This run uses the ASAP7 PDK with modified .lib files. The gates' delay, capacitance and power values were changed, so the results differ from those of the original ASAP7. The other PDK files (.lef, .gds, wire RC) are unchanged.

==> src/rtl/uart_tx_buffered_pkg.sv <==
// Shared UART framing constants and serialiser state encoding.
// The UART receiver imports the same package.
package uart_tx_buffered_pkg;

  localparam int UART_DATA_BITS  = 8;
  localparam int UART_FRAME_BITS = 10;

  typedef enum logic [1:0] {
    ST_IDLE  = 2'd0,
    ST_START = 2'd1,
    ST_DATA  = 2'd2,
    ST_STOP  = 2'd3
  } tx_state_e;

  function automatic int calc_baud_div(input int clk_hz, input int baud);
    return clk_hz / baud;
  endfunction

endpackage

==> src/rtl/uart_tx_buffered_sync_fifo.sv <==
// Single-clock FIFO with occupancy count; depth must be a power of two
// so the pointers wrap by natural overflow.
module sync_fifo #(
  parameter int width = 8,
  parameter int depth = 4
) (
  input  logic                     clk,
  input  logic                     rst,
  input  logic                     wr_en,
  input  logic                     rd_en,
  input  logic [width-1:0]         din,
  output logic [width-1:0]         dout,
  output logic                     full,
  output logic                     empty,
  output logic [$clog2(depth):0]   count
);

  localparam int AW = $clog2(depth);

  logic [width-1:0] mem [depth];
  logic [AW-1:0]    wr_ptr, rd_ptr;
  logic             wr_ok, rd_ok;

  assign full  = (count == (AW+1)'(depth));
  assign empty = (count == '0);
  assign wr_ok = wr_en && !full;
  assign rd_ok = rd_en && !empty;
  assign dout  = mem[rd_ptr];

  always_ff @(posedge clk or posedge rst) begin
    if (rst) begin
      wr_ptr <= '0;
      rd_ptr <= '0;
      count  <= '0;
    end else begin
      if (wr_ok) wr_ptr <= wr_ptr + 1'b1;
      if (rd_ok) rd_ptr <= rd_ptr + 1'b1;
      case ({wr_ok, rd_ok})
        2'b10:   count <= count + 1'b1;
        2'b01:   count <= count - 1'b1;
        default: count <= count;
      endcase
    end
  end

  // Storage is not reset; pointers alone define what is valid.
  always_ff @(posedge clk) begin
    if (wr_ok) mem[wr_ptr] <= din;
  end

endmodule

==> src/rtl/uart_tx_buffered.sv <==
// 8N1 LSB-first UART transmitter fed by a small FIFO; frames are sent
// back-to-back with no idle gap while the FIFO holds data.
module uart_tx_buffered
  import uart_tx_buffered_pkg::*;
#(
  parameter int clock_frequency = 12000000,
  parameter int uart_baud_rate  = 9600,
  parameter int fifo_depth      = 4
) (
  input  logic                          clk,
  input  logic                          rst,
  input  logic [7:0]                    data_in,
  input  logic                          data_valid,
  output logic                          data_ready,
  output logic                          tx,
  output logic                          busy,
  output logic [$clog2(fifo_depth):0]   fifo_count
);

  localparam int BAUD_DIV = calc_baud_div(clock_frequency, uart_baud_rate);
  localparam int BW       = (BAUD_DIV < 2) ? 1 : $clog2(BAUD_DIV);

  if (BAUD_DIV < 2) begin : g_bad_baud
    $error("uart_tx_buffered: BAUD_DIV must be at least 2");
  end
  if (fifo_depth < 2 || (fifo_depth & (fifo_depth - 1)) != 0) begin : g_bad_depth
    $error("uart_tx_buffered: fifo_depth must be a power of two >= 2");
  end

  tx_state_e   state, state_n;
  logic [BW-1:0] baud_cnt, baud_n;
  logic [2:0]  bit_idx, bit_n;
  logic [7:0]  shifter, shift_n;
  logic        tx_n;
  logic        pop, push;
  logic        baud_done;
  logic [7:0]  fifo_dout;
  logic        fifo_full, fifo_empty;

  assign push       = data_valid && !fifo_full;
  assign data_ready = !fifo_full;
  assign baud_done  = (baud_cnt == BW'(BAUD_DIV - 1));
  assign busy       = (state != ST_IDLE) || (fifo_count != '0);

  sync_fifo #(
    .width (8),
    .depth (fifo_depth)
  ) u_fifo (
    .clk   (clk),
    .rst   (rst),
    .wr_en (push),
    .rd_en (pop),
    .din   (data_in),
    .dout  (fifo_dout),
    .full  (fifo_full),
    .empty (fifo_empty),
    .count (fifo_count)
  );

  always_ff @(posedge clk or posedge rst) begin
    if (rst) begin
      state    <= ST_IDLE;
      baud_cnt <= '0;
      bit_idx  <= '0;
      shifter  <= '0;
      tx       <= 1'b1;
    end else begin
      state    <= state_n;
      baud_cnt <= baud_n;
      bit_idx  <= bit_n;
      shifter  <= shift_n;
      tx       <= tx_n;
    end
  end

  // tx is registered: each transition decides the level of the next bit period.
  always_comb begin
    state_n = state;
    baud_n  = baud_cnt;
    bit_n   = bit_idx;
    shift_n = shifter;
    tx_n    = tx;
    pop     = 1'b0;
    case (state)
      ST_IDLE: begin
        baud_n = '0;
        bit_n  = '0;
        tx_n   = 1'b1;
        if (!fifo_empty) begin
          pop     = 1'b1;
          shift_n = fifo_dout;
          tx_n    = 1'b0;
          state_n = ST_START;
        end
      end
      ST_START: begin
        if (baud_done) begin
          baud_n  = '0;
          tx_n    = shifter[0];
          state_n = ST_DATA;
        end else begin
          baud_n = baud_cnt + 1'b1;
        end
      end
      ST_DATA: begin
        if (baud_done) begin
          baud_n = '0;
          if (bit_idx == 3'(UART_DATA_BITS - 1)) begin
            bit_n   = '0;
            tx_n    = 1'b1;
            state_n = ST_STOP;
          end else begin
            bit_n   = bit_idx + 1'b1;
            shift_n = shifter >> 1;
            tx_n    = shifter[1];
          end
        end else begin
          baud_n = baud_cnt + 1'b1;
        end
      end
      ST_STOP: begin
        if (baud_done) begin
          baud_n = '0;
          if (!fifo_empty) begin
            pop     = 1'b1;
            shift_n = fifo_dout;
            tx_n    = 1'b0;
            state_n = ST_START;
          end else begin
            state_n = ST_IDLE;
          end
        end else begin
          baud_n = baud_cnt + 1'b1;
        end
      end
      default: state_n = ST_IDLE;
    endcase
  end

endmodule

==> config.mk <==
export PLATFORM = asap7
export DESIGN_NAME = uart_tx_buffered
export DESIGN_NICKNAME = d
export VERILOG_FILES = /design/src/rtl/uart_tx_buffered_pkg.sv /design/src/rtl/uart_tx_buffered_sync_fifo.sv /design/src/rtl/uart_tx_buffered.sv
export SDC_FILE = /design/constraint.sdc
export NUM_CORES = 1
export LEC_CHECK = 0
export BC_NLDM_LIB_FILES = /design/modified/asap7sc7p5t_AO_RVT_FF_nldm_211120.lib /design/modified/asap7sc7p5t_INVBUF_RVT_FF_nldm_220122.lib /design/modified/asap7sc7p5t_OA_RVT_FF_nldm_211120.lib /design/modified/asap7sc7p5t_SIMPLE_RVT_FF_nldm_211120.lib /design/modified/asap7sc7p5t_SEQ_RVT_FF_nldm_220123.lib
export BUFFER_PORTS_ARGS = -buffer_cell BUFx2_ASAP7_75t_R
export CORE_MARGIN = 0.5
export CORE_UTILIZATION = 40
export CORNER = BC
export DETAILED_ROUTE_END_ITERATION = 8
export PLACE_DENSITY = 0.55
export RECOVER_POWER = 100
export SYNTH_ARGS = -nofsm -noshare
export SYNTH_HDL_FRONTEND = slang
export SYNTH_SLANG_ARGS = --single-unit
==> constraint.sdc <==
# times in ps, capacitances in fF
create_clock -name clk -period 290 [get_ports clk]
set_input_delay 43.5 -clock clk [delete_from_list [all_inputs] [get_ports clk]]
set_output_delay 43.5 -clock clk [all_outputs]
set_load 5 [all_outputs]
==> asap7_excerpts/config.mk <==
# Excerpt of asap7/config.mk
# A value set with ?= is a default, which the design's own settings replace.
export DONT_USE_CELLS          = *x1p*_ASAP7* *xp*_ASAP7*
export DONT_USE_CELLS          += SDF* ICG*
export PLACE_DENSITY ?= 0.60
export MIN_ROUTING_LAYER       ?= M2
export MIN_CLK_ROUTING_LAYER   ?= M4
export MAX_ROUTING_LAYER       ?= M7
==> asap7_excerpts/tech.lef <==
# Excerpt of asap7/lef/asap7_tech_1x_201209.lef
LAYER M1
  TYPE ROUTING ;
  DIRECTION VERTICAL ;
  PITCH 0.036 ;
  WIDTH 0.018 ;
END M1
LAYER M2
  TYPE ROUTING ;
  DIRECTION HORIZONTAL ;
  WIDTH 0.018 ;
  PITCH 0.045 0.036 ;
END M2
LAYER M3
  TYPE ROUTING ;
  DIRECTION VERTICAL ;
  PITCH 0.036 ;
  WIDTH 0.018 ;
END M3
LAYER M4
  TYPE ROUTING ;
  DIRECTION HORIZONTAL ;
  PITCH 0.048 ;
  WIDTH 0.024 ;
END M4
LAYER M5
  TYPE ROUTING ;
  DIRECTION VERTICAL ;
  PITCH 0.048 ;
  WIDTH 0.024 ;
END M5
LAYER M6
  TYPE ROUTING ;
  DIRECTION HORIZONTAL ;
  PITCH 0.064 ;
  WIDTH 0.032 ;
END M6
LAYER M7
  TYPE ROUTING ;
  DIRECTION VERTICAL ;
  PITCH 0.064 ;
  WIDTH 0.032 ;
  TYPE ROUTING ;
  DIRECTION VERTICAL ;
END M7
# Excerpt of asap7/lef/asap7sc7p5t_28_R_1x_220121a.lef
SITE asap7sc7p5t
  CLASS CORE ;
  SIZE 0.054 BY 0.270 ;
END asap7sc7p5t
==> asap7_excerpts/setRC.tcl <==
# Excerpt of asap7/setRC.tcl
# kohm/um and fF/um, for estimates until the routed wires are extracted.
set_layer_rc -layer M2 -resistance 4.62311E-02 -capacitance 1.84542E-01
set_layer_rc -layer M3 -resistance 3.63251E-02 -capacitance 1.53955E-01
set_layer_rc -layer M4 -resistance 2.03083E-02 -capacitance 1.89434E-01
set_layer_rc -layer M5 -resistance 1.93005E-02 -capacitance 1.71593E-01
set_layer_rc -layer M6 -resistance 1.18619E-02 -capacitance 1.76146E-01
set_layer_rc -layer M7 -resistance 1.25311E-02 -capacitance 1.47030E-01
set_wire_rc -signal -resistance 3.23151E-02 -capacitance 1.73323E-01
set_wire_rc -clock -resistance 5.13971E-02 -capacitance 1.44549E-01
==> asap7_excerpts/modified/cells.lib <==
/* modified .lib: these are not the original PDK's values */
/* Excerpt of the modified library that the flow read. It holds, for a selection of cell families,
   the type with the most instances after synthesis of run 1. Some cells of the worst setup path
   after synthesis of run 1 are included. Some of that path's arcs have their delay table, with only
   the index points near the path's slews and loads. The other tables are samples, cut to their
   first index points. Units and nominal conditions, the same in each file, are given once. Other
   cells, attributes and tables are omitted. */
/* /design/modified/asap7sc7p5t_AO_RVT_FF_nldm_211120.lib (modified) */
library (asap7sc7p5t_AO_RVT_FF_nldm_211120) {
  delay_model : table_lookup;
  capacitive_load_unit (1,ff);
  leakage_power_unit : "1pW";
  time_unit : "1ps";
  voltage_unit : "1V";
  nom_voltage : 0.77;
  lu_table_template (delay_template_7x7_x1) {
    variable_1 : input_net_transition;
    variable_2 : total_output_net_capacitance;
  }
  power_lut_template (power_template_7x7_x1) {
    variable_1 : input_transition_time;
    variable_2 : total_output_net_capacitance;
  }
  cell (AO21x1_ASAP7_75t_R) {
    area : 0.08748;
    leakage_power () {
      value : 87.7562;
    }
    pin (Y) {
      direction : output;
      function : "(A1 * A2) + (B)";
      timing () {
        related_pin : "A1";
        timing_sense : positive_unate;
        timing_type : combinational;
        cell_rise (delay_template_7x7_x1) {
          index_1 ("5, 10, 20");
          index_2 ("0.72, 1.44");
          values ( \
            "12.0594, 14.2841", \
            "12.9181, 15.1464", \
            "14.3398, 16.6088" \
          );
        }
      }
      internal_power () {
        related_pin : "B";
        when : "(!A1 * !A2)";
        rise_power (power_template_7x7_x1) {
          index_1 ("5, 10");
          index_2 ("0.72, 1.44");
          values ( \
            "0.100896, 0.105643", \
            "0.0960514, 0.0999572" \
          );
        }
      }
    }
    pin (A1) {
      direction : input;
      capacitance : 0.465006;
      rise_capacitance : 0.465006;
      fall_capacitance : 0.458698;
    }
    pin (A2) {
      direction : input;
      capacitance : 0.47563;
      rise_capacitance : 0.47563;
      fall_capacitance : 0.475501;
    }
    pin (B) {
      direction : input;
      capacitance : 0.475847;
      rise_capacitance : 0.470113;
      fall_capacitance : 0.475847;
    }
  }
}
/* /design/modified/asap7sc7p5t_INVBUF_RVT_FF_nldm_220122.lib (modified) */
library (asap7sc7p5t_INVBUF_RVT_FF_nldm_211120) {
  lu_table_template (delay_template_7x7_x1) {
    variable_1 : input_net_transition;
    variable_2 : total_output_net_capacitance;
  }
  cell (BUFx2_ASAP7_75t_R) {
    area : 0.0729;
    leakage_power () {
      value : 169.608;
    }
    pin (Y) {
      direction : output;
      function : "A";
      timing () {
        related_pin : "A";
        timing_sense : positive_unate;
        timing_type : combinational;
        cell_rise (delay_template_7x7_x1) {
          index_1 ("5, 10, 20");
          index_2 ("1.44, 2.88, 5.76");
          values ( \
            "11.8064, 13.9341, 17.7071", \
            "13.225, 15.3473, 19.1227", \
            "15.7391, 17.8482, 21.6139" \
          );
        }
      }
    }
    pin (A) {
      direction : input;
      capacitance : 0.565501;
      rise_capacitance : 0.565501;
      fall_capacitance : 0.565172;
    }
  }
  cell (INVx1_ASAP7_75t_R) {
    area : 0.04374;
    leakage_power () {
      value : 59.3615;
    }
    pin (Y) {
      direction : output;
      function : "!A";
      timing () {
        related_pin : "A";
        timing_sense : negative_unate;
        timing_type : combinational;
        cell_rise (delay_template_7x7_x1) {
          index_1 ("5, 10, 20");
          index_2 ("0.72, 1.44");
          values ( \
            "4.89066, 6.75026", \
            "6.28242, 8.33379", \
            "8.25202, 10.9769" \
          );
        }
      }
    }
    pin (A) {
      direction : input;
      capacitance : 0.492276;
      rise_capacitance : 0.492248;
      fall_capacitance : 0.492276;
    }
  }
}
/* /design/modified/asap7sc7p5t_OA_RVT_FF_nldm_211120.lib (modified) */
library (asap7sc7p5t_OA_RVT_FF_nldm_211120) {
  lu_table_template (delay_template_7x7_x1) {
    variable_1 : input_net_transition;
    variable_2 : total_output_net_capacitance;
  }
  cell (OA211x2_ASAP7_75t_R) {
    area : 0.11664;
    leakage_power () {
      value : 146.127;
    }
    pin (Y) {
      direction : output;
      function : "(A1 * B * C) + (A2 * B * C)";
      timing () {
        related_pin : "A1";
        timing_sense : positive_unate;
        timing_type : combinational;
        cell_rise (delay_template_7x7_x1) {
          index_1 ("5, 10");
          index_2 ("1.44, 2.88");
          values ( \
            "18.0039, 20.6865", \
            "19.3242, 21.9178" \
          );
        }
      }
    }
    pin (A1) {
      direction : input;
      capacitance : 0.411286;
      rise_capacitance : 0.407846;
      fall_capacitance : 0.411286;
    }
    pin (A2) {
      direction : input;
      capacitance : 0.433518;
      rise_capacitance : 0.433251;
      fall_capacitance : 0.433518;
    }
    pin (B) {
      direction : input;
      capacitance : 0.332133;
      rise_capacitance : 0.332133;
      fall_capacitance : 0.327021;
    }
    pin (C) {
      direction : input;
      capacitance : 0.339918;
      rise_capacitance : 0.339918;
      fall_capacitance : 0.333748;
    }
  }
}
/* /design/modified/asap7sc7p5t_SIMPLE_RVT_FF_nldm_211120.lib (modified) */
library (asap7sc7p5t_SIMPLE_RVT_FF_nldm_250407) {
  lu_table_template (delay_template_7x7) {
    variable_1 : input_net_transition;
    variable_2 : total_output_net_capacitance;
  }
  power_lut_template (power_template_7x7) {
    variable_1 : input_transition_time;
    variable_2 : total_output_net_capacitance;
  }
  cell (AND2x2_ASAP7_75t_R) {
    area : 0.08748;
    cell_leakage_power : 134.343;
    leakage_power () {
      value : 134.343;
    }
    pin (Y) {
      direction : output;
      function : "(A * B)";
    }
    pin (A) {
      direction : input;
      capacitance : 0.548561;
      rise_capacitance : 0.548561;
      fall_capacitance : 0.537609;
    }
    pin (B) {
      direction : input;
      capacitance : 0.559701;
      rise_capacitance : 0.558855;
      fall_capacitance : 0.559701;
    }
  }
  cell (AND2x4_ASAP7_75t_R) {
    area : 0.1458;
    pin (Y) {
      direction : output;
      function : "(A * B)";
      timing () {
        related_pin : "B";
        timing_sense : positive_unate;
        timing_type : combinational;
        cell_rise (delay_template_7x7) {
          index_1 ("10, 20");
          index_2 ("2.88, 5.76");
          values ( \
            "13.9557, 16.1986", \
            "16.276, 18.5322" \
          );
        }
      }
    }
    pin (A) {
      direction : input;
      capacitance : 1.09444;
      rise_capacitance : 1.09444;
      fall_capacitance : 1.07251;
    }
    pin (B) {
      direction : input;
      capacitance : 1.05468;
      rise_capacitance : 1.05281;
      fall_capacitance : 1.05468;
    }
  }
  cell (NAND2x1_ASAP7_75t_R) {
    area : 0.08748;
    cell_leakage_power : 67.181;
    leakage_power () {
      value : 67.181;
    }
    pin (Y) {
      direction : output;
      function : "(!A) + (!B)";
      timing () {
        related_pin : "A";
        timing_sense : negative_unate;
        timing_type : combinational;
        cell_rise (delay_template_7x7) {
          index_1 ("5, 10");
          index_2 ("0.72, 1.44");
          values ( \
            "9.07328, 11.4159", \
            "10.991, 13.3476" \
          );
        }
      }
    }
    pin (A) {
      direction : input;
      capacitance : 1.14372;
      rise_capacitance : 1.14372;
      fall_capacitance : 1.10803;
    }
    pin (B) {
      direction : input;
      capacitance : 1.14538;
      rise_capacitance : 1.14368;
      fall_capacitance : 1.14538;
    }
  }
  cell (NOR2x1_ASAP7_75t_R) {
    area : 0.08748;
    cell_leakage_power : 65.5982;
    leakage_power () {
      value : 65.5982;
    }
    pin (Y) {
      direction : output;
      function : "(!A * !B)";
      timing () {
        related_pin : "A";
        timing_sense : negative_unate;
        timing_type : combinational;
        cell_rise (delay_template_7x7) {
          index_1 ("5, 10");
          index_2 ("0.72, 1.44, 2.88");
          values ( \
            "10.6399, 13.6022, 19.3961", \
            "12.551, 15.6079, 21.4308" \
          );
        }
      }
      internal_power () {
        related_pin : "B";
        rise_power (power_template_7x7) {
          index_1 ("5, 10, 20");
          index_2 ("0.72, 1.44, 2.88");
          values ( \
            "0.833371, 0.85263, 0.86812", \
            "0.811958, 0.82793, 0.848978", \
            "0.808175, 0.816278, 0.829702" \
          );
        }
      }
    }
    pin (A) {
      direction : input;
      capacitance : 1.15481;
      rise_capacitance : 1.11592;
      fall_capacitance : 1.15481;
    }
    pin (B) {
      direction : input;
      capacitance : 1.17044;
      rise_capacitance : 1.17044;
      fall_capacitance : 1.16836;
    }
  }
  cell (OR2x2_ASAP7_75t_R) {
    area : 0.08748;
    pin (Y) {
      direction : output;
      function : "(A) + (B)";
      timing () {
        related_pin : "B";
        timing_sense : positive_unate;
        timing_type : combinational;
        cell_fall (delay_template_7x7) {
          index_1 ("20, 40");
          index_2 ("1.44, 2.88, 5.76");
          values ( \
            "26.1386, 29.2103, 34.3877", \
            "31.9483, 35.1321, 40.4044" \
          );
        }
      }
    }
    pin (A) {
      direction : input;
      capacitance : 0.539672;
      rise_capacitance : 0.52782;
      fall_capacitance : 0.539672;
    }
    pin (B) {
      direction : input;
      capacitance : 0.537719;
      rise_capacitance : 0.537719;
      fall_capacitance : 0.537183;
    }
  }
  cell (OR3x1_ASAP7_75t_R) {
    area : 0.08748;
    cell_leakage_power : 124.499;
    leakage_power () {
      value : 124.499;
    }
    pin (Y) {
      direction : output;
      function : "(A) + (B) + (C)";
    }
    pin (A) {
      direction : input;
      capacitance : 0.614473;
      rise_capacitance : 0.614473;
      fall_capacitance : 0.613319;
    }
    pin (B) {
      direction : input;
      capacitance : 0.576396;
      rise_capacitance : 0.565372;
      fall_capacitance : 0.576396;
    }
    pin (C) {
      direction : input;
      capacitance : 0.607492;
      rise_capacitance : 0.595173;
      fall_capacitance : 0.607492;
    }
  }
  cell (OR3x2_ASAP7_75t_R) {
    area : 0.10206;
    pin (Y) {
      direction : output;
      function : "(A) + (B) + (C)";
      timing () {
        related_pin : "C";
        timing_sense : positive_unate;
        timing_type : combinational;
        cell_fall (delay_template_7x7) {
          index_1 ("20, 40, 80");
          index_2 ("1.44, 2.88, 5.76, 11.52");
          values ( \
            "34.049, 37.7214, 43.6705, 53.6538", \
            "37.7724, 41.5228, 47.5566, 57.5983", \
            "43.5888, 47.4462, 53.6363, 63.8899" \
          );
        }
      }
    }
    pin (A) {
      direction : input;
      capacitance : 0.615297;
      rise_capacitance : 0.615297;
      fall_capacitance : 0.614324;
    }
    pin (B) {
      direction : input;
      capacitance : 0.576346;
      rise_capacitance : 0.565214;
      fall_capacitance : 0.576346;
    }
    pin (C) {
      direction : input;
      capacitance : 0.604804;
      rise_capacitance : 0.592546;
      fall_capacitance : 0.604804;
    }
  }
  cell (OR4x1_ASAP7_75t_R) {
    area : 0.10206;
    pin (Y) {
      direction : output;
      function : "(A) + (B) + (C) + (D)";
      timing () {
        related_pin : "D";
        timing_sense : positive_unate;
        timing_type : combinational;
        cell_fall (delay_template_7x7) {
          index_1 ("10, 20");
          index_2 ("0.72, 1.44, 2.88, 5.76");
          values ( \
            "33.1032, 36.7265, 42.651, 52.6339", \
            "35.001, 38.6342, 44.5585, 54.5232" \
          );
        }
      }
    }
    pin (A) {
      direction : input;
      capacitance : 0.617514;
      rise_capacitance : 0.617514;
      fall_capacitance : 0.616057;
    }
    pin (B) {
      direction : input;
      capacitance : 0.576826;
      rise_capacitance : 0.566015;
      fall_capacitance : 0.576826;
    }
    pin (C) {
      direction : input;
      capacitance : 0.575594;
      rise_capacitance : 0.563686;
      fall_capacitance : 0.575594;
    }
    pin (D) {
      direction : input;
      capacitance : 0.592616;
      rise_capacitance : 0.57967;
      fall_capacitance : 0.592616;
    }
  }
  cell (OR4x2_ASAP7_75t_R) {
    area : 0.11664;
    pin (Y) {
      direction : output;
      function : "(A) + (B) + (C) + (D)";
      timing () {
        related_pin : "B";
        timing_sense : positive_unate;
        timing_type : combinational;
        cell_fall (delay_template_7x7) {
          index_1 ("20, 40");
          index_2 ("1.44, 2.88");
          values ( \
            "41.5087, 45.629", \
            "47.0951, 51.2311" \
          );
        }
      }
    }
    pin (A) {
      direction : input;
      capacitance : 0.617536;
      rise_capacitance : 0.617536;
      fall_capacitance : 0.616457;
    }
    pin (B) {
      direction : input;
      capacitance : 0.577132;
      rise_capacitance : 0.566137;
      fall_capacitance : 0.577132;
    }
    pin (C) {
      direction : input;
      capacitance : 0.574982;
      rise_capacitance : 0.563518;
      fall_capacitance : 0.574982;
    }
    pin (D) {
      direction : input;
      capacitance : 0.591932;
      rise_capacitance : 0.579052;
      fall_capacitance : 0.591932;
    }
  }
  cell (TIEHIx1_ASAP7_75t_R) {
    area : 0.04374;
    cell_leakage_power : 0.821604;
    leakage_power () {
      value : 0.821604;
    }
    pin (H) {
      direction : output;
      function : "1";
    }
  }
  cell (XNOR2x1_ASAP7_75t_R) {
    area : 0.17496;
    pin (Y) {
      direction : output;
      function : "(A * B) + (!A * !B)";
      timing () {
        related_pin : "B";
        timing_sense : non_unate;
        timing_type : combinational;
        cell_rise (delay_template_7x7) {
          index_1 ("10, 20, 40");
          index_2 ("0.72, 1.44");
          values ( \
            "10.263, 12.5387", \
            "12.3696, 15.026", \
            "15.5136, 18.6956" \
          );
        }
      }
    }
    pin (A) {
      direction : input;
      capacitance : 1.21048;
      rise_capacitance : 1.17834;
      fall_capacitance : 1.21048;
    }
    pin (B) {
      direction : input;
      capacitance : 1.22345;
      rise_capacitance : 1.21316;
      fall_capacitance : 1.22345;
    }
  }
  cell (XNOR2x2_ASAP7_75t_R) {
    area : 0.16038;
    cell_leakage_power : 294.837;
    leakage_power () {
      value : 294.837;
    }
    pin (Y) {
      direction : output;
      function : "(A * B) + (!A * !B)";
    }
    pin (A) {
      direction : input;
      capacitance : 0.779213;
      rise_capacitance : 0.774598;
      fall_capacitance : 0.779213;
    }
    pin (B) {
      direction : input;
      capacitance : 0.730325;
      rise_capacitance : 0.730325;
      fall_capacitance : 0.661116;
    }
  }
}
/* /design/modified/asap7sc7p5t_SEQ_RVT_FF_nldm_220123.lib (modified) */
library (asap7sc7p5t_SEQ_RVT_FF_nldm_220123) {
  lu_table_template (delay_template_7x7) {
    variable_1 : input_net_transition;
    variable_2 : total_output_net_capacitance;
  }
  power_lut_template (passive_power_template_7x1) {
    variable_1 : input_transition_time;
  }
  cell (DFFASRHQNx1_ASAP7_75t_R) {
    area : 0.37908;
    leakage_power () {
      value : 183.044;
    }
    pin (QN) {
      direction : output;
      function : "IQN";
      timing () {
        related_pin : "CLK";
        timing_sense : non_unate;
        timing_type : rising_edge;
        cell_fall (delay_template_7x7) {
          index_1 ("5, 10");
          index_2 ("2.88, 5.76");
          values ( \
            "39.2755, 47.3675", \
            "40.5674, 48.6569" \
          );
        }
      }
    }
    pin (CLK) {
      direction : input;
      capacitance : 0.367301;
      rise_capacitance : 0.367301;
      fall_capacitance : 0.367159;
      internal_power () {
        when : "(!D * !RESETN * !SETN * !QN)";
        rise_power (passive_power_template_7x1) {
          index_1 ("5, 10");
          values ( \
            "0.39471, 0.388999" \
          );
        }
      }
    }
    pin (D) {
      direction : input;
      capacitance : 0.455103;
      rise_capacitance : 0.455103;
      fall_capacitance : 0.452973;
    }
    pin (RESETN) {
      direction : input;
      capacitance : 0.586124;
      rise_capacitance : 0.586124;
      fall_capacitance : 0.584221;
    }
    pin (SETN) {
      direction : input;
      capacitance : 0.850056;
      rise_capacitance : 0.84834;
      fall_capacitance : 0.850056;
    }
    ff (IQN,IQNN) {
      clear : "!SETN";
      clocked_on : "CLK";
      next_state : "!D";
      preset : "!RESETN";
    }
  }
}
# results with the modified .lib
# Word level (Yosys, flattened, before mapping)
# Memory sizes are Yosys's and may differ from the RTL's.
# Cells that the tools add are included.
[op_classes]
add_sub_neg = 6
eq_ne = 15
mux = 30
reduce_logical = 18
[ops]
columns = ["op", "n"]
rows = [
  ["8-bit 2-to-1 mux", 4],
  ["8-bit one-hot mux with 3 select lines", 1],
  ["11-bit one-hot mux with 2 select lines", 1],
  ["2-bit != test (second input constant)", 7],
  ["3-bit one-hot mux with 2 select lines", 2],
  ["11-bit by 1-bit adder with 11-bit output (second input constant)", 1],
  ["11-bit == test (second input constant)", 1],
  ["1-bit 2-to-1 mux", 11],
  ["11-bit 2-to-1 mux", 1],
  ["2-bit 2-to-1 mux", 5],
  ["2-bit one-hot mux with 4 select lines", 1],
  ["4-bit AND reduction", 2],
  ["3-bit by 1-bit adder with 3-bit output (second input constant)", 2],
  ["2-bit == test (second input constant)", 3],
  ["3-bit == test (second input constant)", 2],
  ["3-bit 2-to-1 mux", 2],
  ["2-bit nonzero test", 3],
  ["3-bit nonzero test", 2],
  ["5-bit AND reduction", 1],
  ["2-bit by 1-bit adder with 2-bit output (second input constant)", 2],
  ["2-bit by 1-bit == test with 1-bit output (second input constant)", 2],
  ["1-bit one-hot mux with 4 select lines", 1],
  ["1-bit logical AND", 3],
  ["3-bit zero test", 1],
  ["other kinds (7)", 8],
]
[word_totals]
regBits = 32
mem_bits_rw = 32
out_inout_bits = 6
elab_cells = 78
n_memories = 1
[memory_table]
columns = ["memory", "words", "width", "rd", "rd_clocked_by_memory_dff", "wr", "line", "rtl"]
rows = [
  ["u_fifo.mem", 4, 8, 1, 0, 1, "uart_tx_buffered_sync_fifo.sv:20", "logic [width-1:0] mem [depth];"],
]

# Longest topological paths before layout
# Gate-level depths: netlist of run 1.
[depth]
ltp_word = 7
ltp_mapped = 8
depth_no_buf = 6

# By module
# From an unflattened synthesis of run 1, not the netlist that was laid out.
[hier_totals]
hier_cells = 380
area_unflattened_um2 = 49.470
[by_module_without_submodules]
columns = ["module", "instances", "cells_per_inst", "area_each_um2", "seq_area_each_um2"]
rows = [
  ["sync_fifo", 1, 215, 27.906, 11.985],
  ["uart_tx_buffered", 1, 165, 21.564, 9.477],
]

# Worst setup path before layout of run 1
# OpenSTA, ideal clock, no wires.
[synth_timing]
kind = "reg2reg"
from = "reg baud_cnt[1]"
to = "reg baud_cnt[10]"
setup_ps = 12.2
arrival_ps = 221.9
required_time_ps = 277.8
slack_ps = 55.9
path_stages_with_launch = 7
n_path_buf = 0
period_less_slack_ps = 234.1
cell_sequence = "DFFASRHQNx1 > OR4x2 > OR3x2 > OR4x1 > OR2x2 > XNOR2x1 > AND2x4"
[synth_between]
elab_chain_cells = 3
word_cells_on_any_way = 4
classes_between = "add/sub: 1; eq/ne: 1; mux: 2"
[synth_lines]
columns = ["element", "line", "rtl"]
rows = [
  ["start: declaration", "uart_tx_buffered.sv:31", "logic [BW-1:0] baud_cnt, baud_n;"],
  ["start signal: assignment", "uart_tx_buffered.sv:69", "baud_cnt <= baud_n;"],
  ["11-bit by 1-bit adder with 11-bit output / 11-bit == test (equally long branches)", "--", ""],
  ["11-bit 2-to-1 mux (*)", "uart_tx_buffered.sv:97, uart_tx_buffered.sv:106, uart_tx_buffered.sv:122", ""],
  ["11-bit one-hot mux with 2 select lines (*)", "uart_tx_buffered.sv:84", "case (state)"],
  ["via baud_n[10]", "uart_tx_buffered.sv:31", ""],
]
# Mark *: on every way through the listed nets, which the timed path passes. The rest lies on a longest branch.
# A chain may end at the register's enable or synchronous reset.

# Final worst setup path of run 1
# Same ends and word-level chain as after synthesis.

# Use of the excerpt's cells after synthesis of run 1
[synth_cell_usage]
columns = ["cell", "n", "total_area_um2"]
rows = [
  ["AO21x1", 49, 4.287],
  ["NOR2x1", 39, 3.412],
  ["INVx1", 37, 1.618],
  ["DFFASRHQNx1", 32, 12.131],
  ["NAND2x1", 21, 1.837],
  ["OA211x2", 19, 2.216],
  ["AND2x2", 18, 1.575],
  ["BUFx2", 15, 1.094],
  ["XNOR2x2", 6, 0.962],
  ["OR3x1", 5, 0.437],
  ["OR2x2", 4, 0.350],
  ["OR4x1", 2, 0.204],
  ["XNOR2x1", 1, 0.175],
  ["AND2x4", 1, 0.146],
  ["OR4x2", 1, 0.117],
  ["OR3x2", 1, 0.102],
  ["TIEHIx1", 1, 0.044],
  ["other types (16)", 84, 15.513],
  ["all cells", 336, 46.219],
]

# Cell delays on the worst setup path before layout of run 1
# OpenSTA, ideal clock, no wires.
[synth_launch]
kind = "reg2reg"
launch_clock_arrival_ps = 0.0
[synth_path_arcs]
columns = ["cell", "pins", "edges", "input_slew_ps", "load_fF", "arc_delay_ps", "out_arrival_ps"]
rows = [
  ["DFFASRHQNx1", "CLK to QN", "rise to fall", 0.0, 3.95, 41.0, 41.0],
  ["OR4x2", "B to Y", "fall to fall", 26.8, 2.87, 47.5, 88.5],
  ["OR3x2", "C to Y", "fall to fall", 20.2, 3.38, 38.8, 127.3],
  ["OR4x1", "D to Y", "fall to fall", 19.3, 2.27, 41.9, 169.2],
  ["OR2x2", "B to Y", "fall to fall", 22.6, 1.84, 27.7, 196.9],
  ["XNOR2x1", "B to Y", "fall to rise", 11.7, 1.05, 11.7, 208.6],
  ["AND2x4", "B to Y", "rise to rise", 15.2, 0.46, 13.3, 221.9],
]
[synth_path_end]
arrival_ps = 221.9
required_time_ps = 277.8
slack_ps = 55.9

# results with the modified .lib
==> out/metrics.csv, run 1 <==
stage;metric;value;unit
finish;mostFrequentLayoutCells;AO21x1, NOR2x1, INVx1;
outcome;outcome;completed;
route;drtAntennaViolNets;0;
clock_tree;clkTransAtPathRegs;13;ps
route;dr.pass1.iters;2;
clock_tree;h-tree-depth;3;
grt;grt_pass1_wl;1220;microns
floorplanning;floorplan.initialDensity;41.1;%
clock_tree;cts_setup_buffers;0;
clock_tree;cts_hold_buf;0;
logic_synthesis;yosysSeqAreaShare;46.4;%
logic_synthesis;synth_seq_cells;64;
floorplanning;num_io_pins;17;
power;leakage;34.3;nW
grt;busiest_layer;M2;
route;finalWirelength;721;microns
placed_design;dp_hpwl;498;microns
sta;slew_violations;0;
floorplanning;die_y;11.7;microns
power;vdd_drop_max;6320;uV
clock_tree;clock_tree.root_cell;BUFx4;
clock_tree;cts.path.max_buffers;2;
grt;overflow;0;
grt;grt_pass1_vias;2621;
power;powerDensity;32100;nW/um^2
clock_tree;cts-resized-gates;0;
placed_design;pre_cts_ws;47.6;ps
route;vias;2870;
sta;fin_tns_setup;0;ps
logic_synthesis;ys.warnings.count;1;
worst_setup_path;worstSetupEndpointType;flop;
sta;hold_viol_final;0;
finish;layout_commonest_cell;AO21x1;
grt;grtUsageTotal;7.02;%
sta;relSlewSlack;49.0;%
sta;layout_setup_ws;44.5;ps
logic_synthesis;ys.flop_type;DFFHQNx1;
route;drc;0;
finish;post-route-util;46.0;%
floorplanning;rows;39;
worst_setup_path;start_kind;flop;
floorplanning;core;113;sq um
worst_hold_path;hold_path_class;input port to flop;
placed_design;io_buffers;16;
floorplanning;die_x;11.7;microns
power;finalPower;1.66;mW
route;viasPerCell;6.20;
sta;worst_pin_slew;163;ps
floorplanning;dieArea;138;sq um
finish;nets;391;
sta;clock_skew;2.99;ps
sta;hold_ws;17.6;ps
finish;area_growth;12.0;%
finish;antenna_cells;0;
grt;grt_start_max_net_pins;33;
logic_synthesis;avgSynthCellArea;0.138;sq um
logic_synthesis;ys_types;33;
worst_setup_path;crit_arrival;277;ps
route;wl_per_cell;1.56;microns
job;maxCapViolations;0;
worst_setup_path;cp_max_fo;6;
clock_tree;cts_tree;built;
sta;finalCriticalPeriod;245;ps
sta;rsz0062_at_grt;no;
worst_setup_path;ff2ff_path_depth;6;
route;drtIter0Drc;77;
grt;grt_util_m4;2.05;%
clock_tree;cts_buffers;9;
grt;m3_usage;12.9;%
finish;drive_above_1_share;24.7;%
clock_tree;clock_sinks;64;
worst_hold_path;whs_path_depth;2;
grt;grtUsagem2;17.2;%
sta;fmax;4.07;GHz
worst_setup_path;critPathKind;flop to flop;
logic_synthesis;syn_inst;336;
worst_setup_path;worstPathRequired;321;ps
placed_design;place_congestion;0.499;
sta;finalSetupViolations;0;
sta;period_share;84.6;%
logic_synthesis;async_flop_share;50.0;%
clock_tree;insertion_delay;41;ps
logic_synthesis;syn_area;46.2;sq um
[worst paths after layout]
kind / startpoint / endpoint / slack (ps)
max: baud_cnt[1] / baud_cnt[10] / 45
min: data_in[5] / u_fifo.mem[3][5] / 18
max reg2reg: baud_cnt[1] / baud_cnt[10] / 45
min reg2reg: shifter[0] / shifter[0] / 41
max in group asynchronous: rst / tx / 191
min in group asynchronous: rst / u_fifo.wr_ptr[1] / 36
[metrics by stage]
stage / cells / area [sq um]
after floorplan: 367 / 47.6
after global placement: 447 / 50.0
after detailed placement: 447 / 50.0
after CTS: 463 / 51.8
after global routing: 463 / 51.8
final: 463 / 51.8
[flip-flops by register name, indices dropped and copies added, names as in the netlist]
| signal | flops |
|---|---|
| baud_cnt | 11 |
| bit_idx | 3 |
| shifter | 8 |
| state | 2 |
| tx | 1 |
| u_fifo.count | 3 |
| u_fifo.mem | 32 |
| u_fifo.rd_ptr | 2 |
| u_fifo.wr_ptr | 2 |
[worst max-delay path, cell delays in order, from the launching register on]
cell and delay [ps]:
DFFASRHQNx1 46, OR4x2 50, OR3x1 40, OR4x1 45
OR2x2 29, XNOR2x1 12, AND2x4 14
[area by class of cell]
cell class / count / area, sq um
clock buffers: 14 / 1.68
clock inverters: 2 / 0.117
fillers: 614 / 60.8
inverters: 38 / 1.68
multi-input cells: 218 / 21.9
flip-flops and latches: 64 / 21.5
well taps: 78 / 2.27
tie cells: 32 / 1.40
repair buffers: 17 / 1.25
[cell families (layout without fill, tap and decap cells)]
family	count (synthesis)	after routing	share of synthesized area [%]
buf+inv	53	71	5.99
flops	64	64	46.4
other cells	1	32	0.0946
xor+xnor	10	10	3.50
compound gates	91	91	21.0
simple gates	117	117	22.9
[synth_stat cells, types with 6 or more instances]
| cell type | number | area share, % |
|---|---|---|
| AOI211x1 | 7 | 2.6 |
| AND3x1 | 18 | 3.4 |
| INVx1 | 37 | 3.5 |
| NAND2x1 | 21 | 4.0 |
| DFFASRHQNx1 | 32 | 26 |
| OA211x2 | 19 | 4.8 |
| XNOR2x2 | 6 | 2.1 |
| AO21x1 | 49 | 9.3 |
| NOR2x1 | 39 | 7.4 |
| BUFx2 | 15 | 2.4 |
| AND2x2 | 18 | 3.4 |
| DFFHQNx1 | 32 | 20 |
[metal layers]
layer	routed length [microns]	share of wire [%]
M2	332	46
M3	337	47
M4	32	4.4
M5	20	2.8
M6	0	0
M7	0	0
[where the power goes]
group | leakage (nW) | switching [mW] | total, mW | internal (mW)
clock | 2.71 | 0.0979 | 0.211 | 0.113
sequential | 8.20 | 0.140 | 0.807 | 0.666
combinational | 23.4 | 0.250 | 0.646 | 0.396
(Power assumes the default switching activity.)
==> run 2, diff against run 1 <==
Settings changed: PLACE_DENSITY 0.55 to 0.57.
Clock period 290 ps to 210 ps, I/O delays scaled along.
# results with the modified .lib
==> run 2 against run 1 <==
Design area is 2.0% higher; via count is 1.4% higher; worst setup slack worse by 41 ps; combinational power is 45% higher; sequential power is 36% higher; critical path depth stayed put; register-to-register slack worse by 41 ps; non-clock buffer count is 15 higher; count of clock-buffer cells in the layout is 5 lower.
==> out/metrics.csv, run 2 (synthesis results as in run 1) <==
stage;metric;value;unit
worst_setup_path;worstPathRequired;240;ps
worst_setup_path;crit_arrival;236;ps
worst_setup_path;critPathKind;flop to flop;
power;leakage;36.7;nW
clock_tree;cts_buffers;9;
sta;fin_tns_setup;0;ps
sta;fmax;4.84;GHz
power;pwr-share-clk;11.0;%
route;vias;2909;
clock_tree;clkTransAtPathRegs;13;ps
grt;overflow;0;
clock_tree;h-tree-depth;3;
route;finalWirelength;739;microns
worst_setup_path;path_cells;OR4x2 > OR3x2 > OR4x1 > OR2x2 > XNOR2x1 > AND2x4;
sta;clock_skew;2.20;ps
route;viasPerCell;6.09;
finish;fin_cells;478;
worst_setup_path;start_kind;flop;
floorplanning;floorplan.initialDensity;41.1;%
floorplanning;rows;39;
worst_setup_path;worstSetupEndpointType;flop;
power;p_sw;0.699;mW
grt;grtUsageTotal;7.06;%
route;drc;0;
floorplanning;die_x;11.7;microns
sta;finalCriticalPeriod;207;ps
power;finalPower;2.29;mW
placed_design;dp_hpwl;516;microns
route;wl_m3;353;microns
sta;rsz0062_at_grt;yes;
floorplanning;num_io_pins;17;
finish;nets;406;
worst_setup_path;crit_family;simple AND/OR/NAND/NOR gates;
outcome;outcome;completed;
grt;grt_pass1_vias;2658;
worst_hold_path;hold_path_class;input port to asynchronous set/reset pin;
power;p_seq_share;48.0;%
power;internal-power;1.59;mW
route;dr.pass1.iters;3;
route;wl_m4;31;microns
floorplanning;die_y;11.7;microns
sta;slew_violations;0;
power;pwr-share-comb;41.0;%
finish;drive_above_1_share;27.8;%
finish;multi_input_area;21.9;sq um
placed_design;placed_cell_area;51.3;sq um
placed_design;dp_cells;461;
grt;grt_pass1_wl;1220;microns
finish;top_regs;u_fifo.mem: 32 flops, baud_cnt: 11 flops, shifter: 8 flops;
worst_setup_path;crit_buf_inv;0;
route;drtAntennaViolNets;0;
route;drtIter0Drc;59;
clock_tree;cts.path.max_buffers;2;
sta;worst_pin_slew;75.7;ps
grt;grt_start_max_net_pins;20;
finish;mostFrequentLayoutCells;AO21x1, NOR2x1, INVx1;
worst_setup_path;slowest_delay;42;ps
finish;top_register;u_fifo.mem;
placed_design;place_congestion;0.510;
floorplanning;core;113;sq um
route;wl_per_cell;1.55;microns
finish;area_growth;14.3;%
clock_tree;clock_sinks;64;
finish;fillers;609;
finish;largest_register_ffs;32;
worst_setup_path;cpMaxStageDelayCell;OR4x2;
power;switching_share;30.5;%
route;wl_m2;333;microns
placed_design;pre_cts_ws;5.69;ps
clock_tree;cts_tree;built;
finish;final_cell_area;52.8;sq um
worst_setup_path;cp_max_fo;2;
floorplanning;dieArea;138;sq um
power;vdd_drop_max;9030;uV
sta;relSlewSlack;76.3;%
clock_tree;insertion_delay;41;ps
finish;antenna_cells;0;
placed_design;io_buffers;16;
clock_tree;clock_tree.root_cell;BUFx4;
sta;layout_setup_ws;3.46;ps
power;powerDensity;43300;nW/um^2
job;maxCapViolations;0;
finish;layout_commonest_cell;AO21x1;
sta;hold_viol_final;0;
sta;period_share;98.4;%
clock_tree;cts_hold_buf;0;
sta;finalSetupViolations;0;
finish;regArea;21.5;sq um
[run 2: cell count changes in the layout (fill, tap and decap cells not counted), sizes merged]
| cell | previous run | this run |
|---|---|---|
| INV | 40 | 45 |
| BUF | 31 | 41 |
[run 2: final cells by class]
class                      instances  share of cell area (%)
sequential                        64                    40.6
inverter                          38                    3.18
tie                               32                    2.65
tap                               78                    4.31
clock inverter                     7                    1.10
clock buffer                       9                    1.74
timing repair buffer              32                    4.83
multi-input combinational        218                    41.6
[run 2: power by group through the flow]
| stage | Sequential (mW) | Clock [mW] | Combinational (mW) |
|---|---|---|---|
| 2_1_floorplan | 1.09 | 0 | 0.849 |
| 4_1_cts | 1.10 | 0.258 | 0.947 |
| 3_3_place_gp | 1.12 | 0 | 0.938 |
| 5_1_grt | 1.11 | 0.272 | 0.987 |
| 3_5_place_dp | 1.11 | 0 | 0.943 |
| 6_report | 1.10 | 0.251 | 0.938 |
[run 2: per-layer routing]
layer  vias up  global-route usage, %  part of all wire, %
M2        1609                   17.0                   45
M7           -                      0                    0
M5           0                   3.02                  2.8
M6           0                      0                    0
M4          23                   2.02                  4.2
M3          67                   13.0                   48
M1        1210                      -                    -
[run 2: through the flow]
| step | util (%) | hold slack [ps] |
|---|---|---|
| 2_1_floorplan | - | 35.7 |
| 3_3_place_gp | 45.6 | 41.0 |
| 3_5_place_dp | 45.6 | 41.3 |
| 4_1_cts | 46.9 | 4.26 |
| 5_1_grt | 46.9 | 2.23 |
| 6_report | 46.9 | 4.72 |
[run 2: path summary, 6_finish.rpt]
path | from | end | slack (ps) | cells after the start
min reg2reg | shifter[0] | shifter[0] | 42 | 2
max | baud_cnt[3] | baud_cnt[10] | 3 | 6
max in group asynchronous | rst | shifter[7] | 152 | 3
max reg2reg | baud_cnt[3] | baud_cnt[10] | 3 | 6
min | rst | baud_cnt[3] | 5 | 2
min in group clk | data_in[1] | u_fifo.mem[2][1] | 5 | 2
[run 2: timing repair]
item | in CTS | in global routing
endpoints found under the setup margin | 0 | 2
gates resized for setup | 0 | 0
setup buffers | 0 | 1
==> run 3, diff against run 2 <==
Settings changed: SETUP_SLACK_MARGIN set to 30.0.
# results with the modified .lib
==> run 3 against run 2 <==
Total power increased by 6.3%; critical path depth is the same; global-route usage up 0.21 points; fmax is 0.66% lower; design area rose by 6.0%; count of clock-buffer cells in the layout is 4 higher; worst setup slack got worse by 1.4 ps; register-to-register slack barely moved; sequential power barely moved; first-iteration DRC count is 41% lower; clock power rose by 11%; largest cell class unchanged; largest power group unchanged.
==> out/metrics.csv, run 3 (synthesis results as in run 1) <==
stage;metric;value;unit
worst_setup_path;crit_buf_inv;0;
grt;grt_start_max_net_pins;20;
sta;hold_ws;4.60;ps
finish;mostFrequentLayoutCells;AO21x1, INVx1;
route;vias;3059;
route;dr.pass1.iters;4;
finish;layout_commonest_cell;AO21x1;
placed_design;io_buffers;16;
floorplanning;core;113;sq um
clock_tree;clock_sinks;64;
sta;fmax;4.81;GHz
worst_setup_path;critPathKind;flop to flop;
worst_setup_path;crit_family;simple AND/OR/NAND/NOR gates;
sta;relSlewSlack;71.9;%
placed_design;place_congestion;0.510;
sta;clock_skew;2.63;ps
clock_tree;clkTransAtPathRegs;14;ps
route;wl_m2;341;microns
sta;worst_pin_slew;90.0;ps
finish;drive_above_1_share;34.0;%
power;leakage;43.8;nW
sta;hold_viol_final;0;
placed_design;dp_cells;460;
worst_setup_path;cpMaxStageDelayCell;OR4x2;
power;finalPower;2.43;mW
grt;grt_pass1_vias;2805;
grt;grtUsageTotal;7.27;%
finish;top_register;u_fifo.mem;
route;drtAntennaViolNets;0;
floorplanning;num_io_pins;17;
floorplanning;die_y;11.7;microns
route;drc;0;
finish;antenna_cells;0;
sta;rsz0062_at_grt;yes;
sta;slew_violations;0;
worst_setup_path;crit_arrival;239;ps
floorplanning;floorplan.initialDensity;41.1;%
worst_hold_path;hold_path_class;input port to flop;
floorplanning;rows;39;
finish;fillers;580;
finish;nets;424;
clock_tree;insertion_delay;41;ps
route;wl_m4;41;microns
worst_setup_path;slowest_delay;43;ps
sta;finalSetupViolations;0;
finish;post-route-util;49.7;%
floorplanning;die_x;11.7;microns
sta;period_share;99.0;%
clock_tree;cts_hold_buf;0;
grt;overflow;0;
clock_tree;clock_tree.root_cell;BUFx4;
finish;fin_cells;496;
worst_setup_path;worstSetupEndpointType;flop;
route;drtIter0Drc;35;
route;wl_m3;389;microns
finish;area_growth;21.1;%
finish;top_regs;u_fifo.mem: 32 flops, baud_cnt: 11 flops, shifter: 8 flops;
worst_setup_path;path_cells;OR4x2 > OR3x2 > OR4x1 > OR2x2 > XNOR2x1 > AND2x4;
floorplanning;dieArea;138;sq um
outcome;outcome;completed;
route;top_layer_used;M5;
placed_design;dp_hpwl;526;microns
clock_tree;h-tree-depth;3;
worst_setup_path;worstPathRequired;241;ps
job;maxCapViolations;0;
clock_tree;cts_buffers;9;
clock_tree;cts.path.max_buffers;2;
power;vdd_drop_max;8750;uV
route;finalWirelength;789;microns
route;viasPerCell;6.17;
clock_tree;cts_tree;built;
power;powerDensity;43400;nW/um^2
finish;largest_register_ffs;32;
worst_setup_path;cp_max_fo;2;
grt;grt_pass1_wl;1280;microns
route;wl_per_cell;1.59;microns
sta;finalCriticalPeriod;208;ps
worst_setup_path;start_kind;flop;
-- run 3: cell types whose count changed in the layout (fill, tap and decap cells not counted), sizes merged --
cell  delta
BUF     +22
INV      -4
-- run 3: worst paths after layout --
path | cells past startpoint | to | slack [ps] | start
worst max register to register | 6 | baud_cnt[10] | 2 | baud_cnt[3]
worst min register to register | 2 | tx | 42 | tx
min in group asynchronous | 2 | u_fifo.wr_ptr[0] | 11 | rst
worst max-delay path | 6 | baud_cnt[10] | 2 | baud_cnt[3]
worst min-delay path | 2 | u_fifo.mem[0][2] | 5 | data_in[2]
max in group asynchronous | 3 | shifter[2] | 143 | rst
-- run 3: area by class of cell --
type	instances	area (sq um)	share of cell area, %
multi-input combinational	218	22.9	41.0
inverter	38	1.71	3.05
clock buffer	13	1.44	2.58
tap	78	2.27	4.06
timing repair buffer	50	4.53	8.10
clock inverter	3	0.233	0.417
tie	32	1.40	2.50
sequential	64	21.5	38.3
-- run 3: stage by stage --
step	setup TNS [ps]	worst slack, ps	instance area (sq um)
final	0	2.08	56.0
after global routing	-3.14	-3.14	56.0
after CTS	0	4.90	54.2
after detailed placement	0	5.43	51.5
after global placement	0	7.09	51.5
after floorplan	-19.7	-19.7	48.2
-- run 3: worst reg2reg max path, stage by stage (launching register included) --
cell and delay (ps):
DFFASRHQNx1 37, OR4x2 43, OR3x2 34, OR4x1 33, OR2x2 26, XNOR2x1 12, AND2x4 14
-- run 3: power breakdown --
part           leakage, nW  switching (mW)  internal (mW)
sequential            8.20           0.190          0.920
clock                 2.50           0.143          0.135
combinational         33.1           0.400          0.645
total                 43.8           0.733           1.70
-- run 3: what timing repair did --
action                                  CTS  global route
endpoints found under the setup margin   32            30
setup buffers                            10             8
endpoints found under the hold margin     0             0
pin swaps                                 7            14
gates cloned                              0             2
gates resized for setup                   6            21
-- run 3: layer usage --
layer / vias to the layer above / global-route usage, %
M7: - / 0
M6: 0 / 0
M5: 0 / 2.12
M4: 20 / 2.31
M3: 114 / 14.0
M2: 1680 / 17.4
M1: 1245 / -
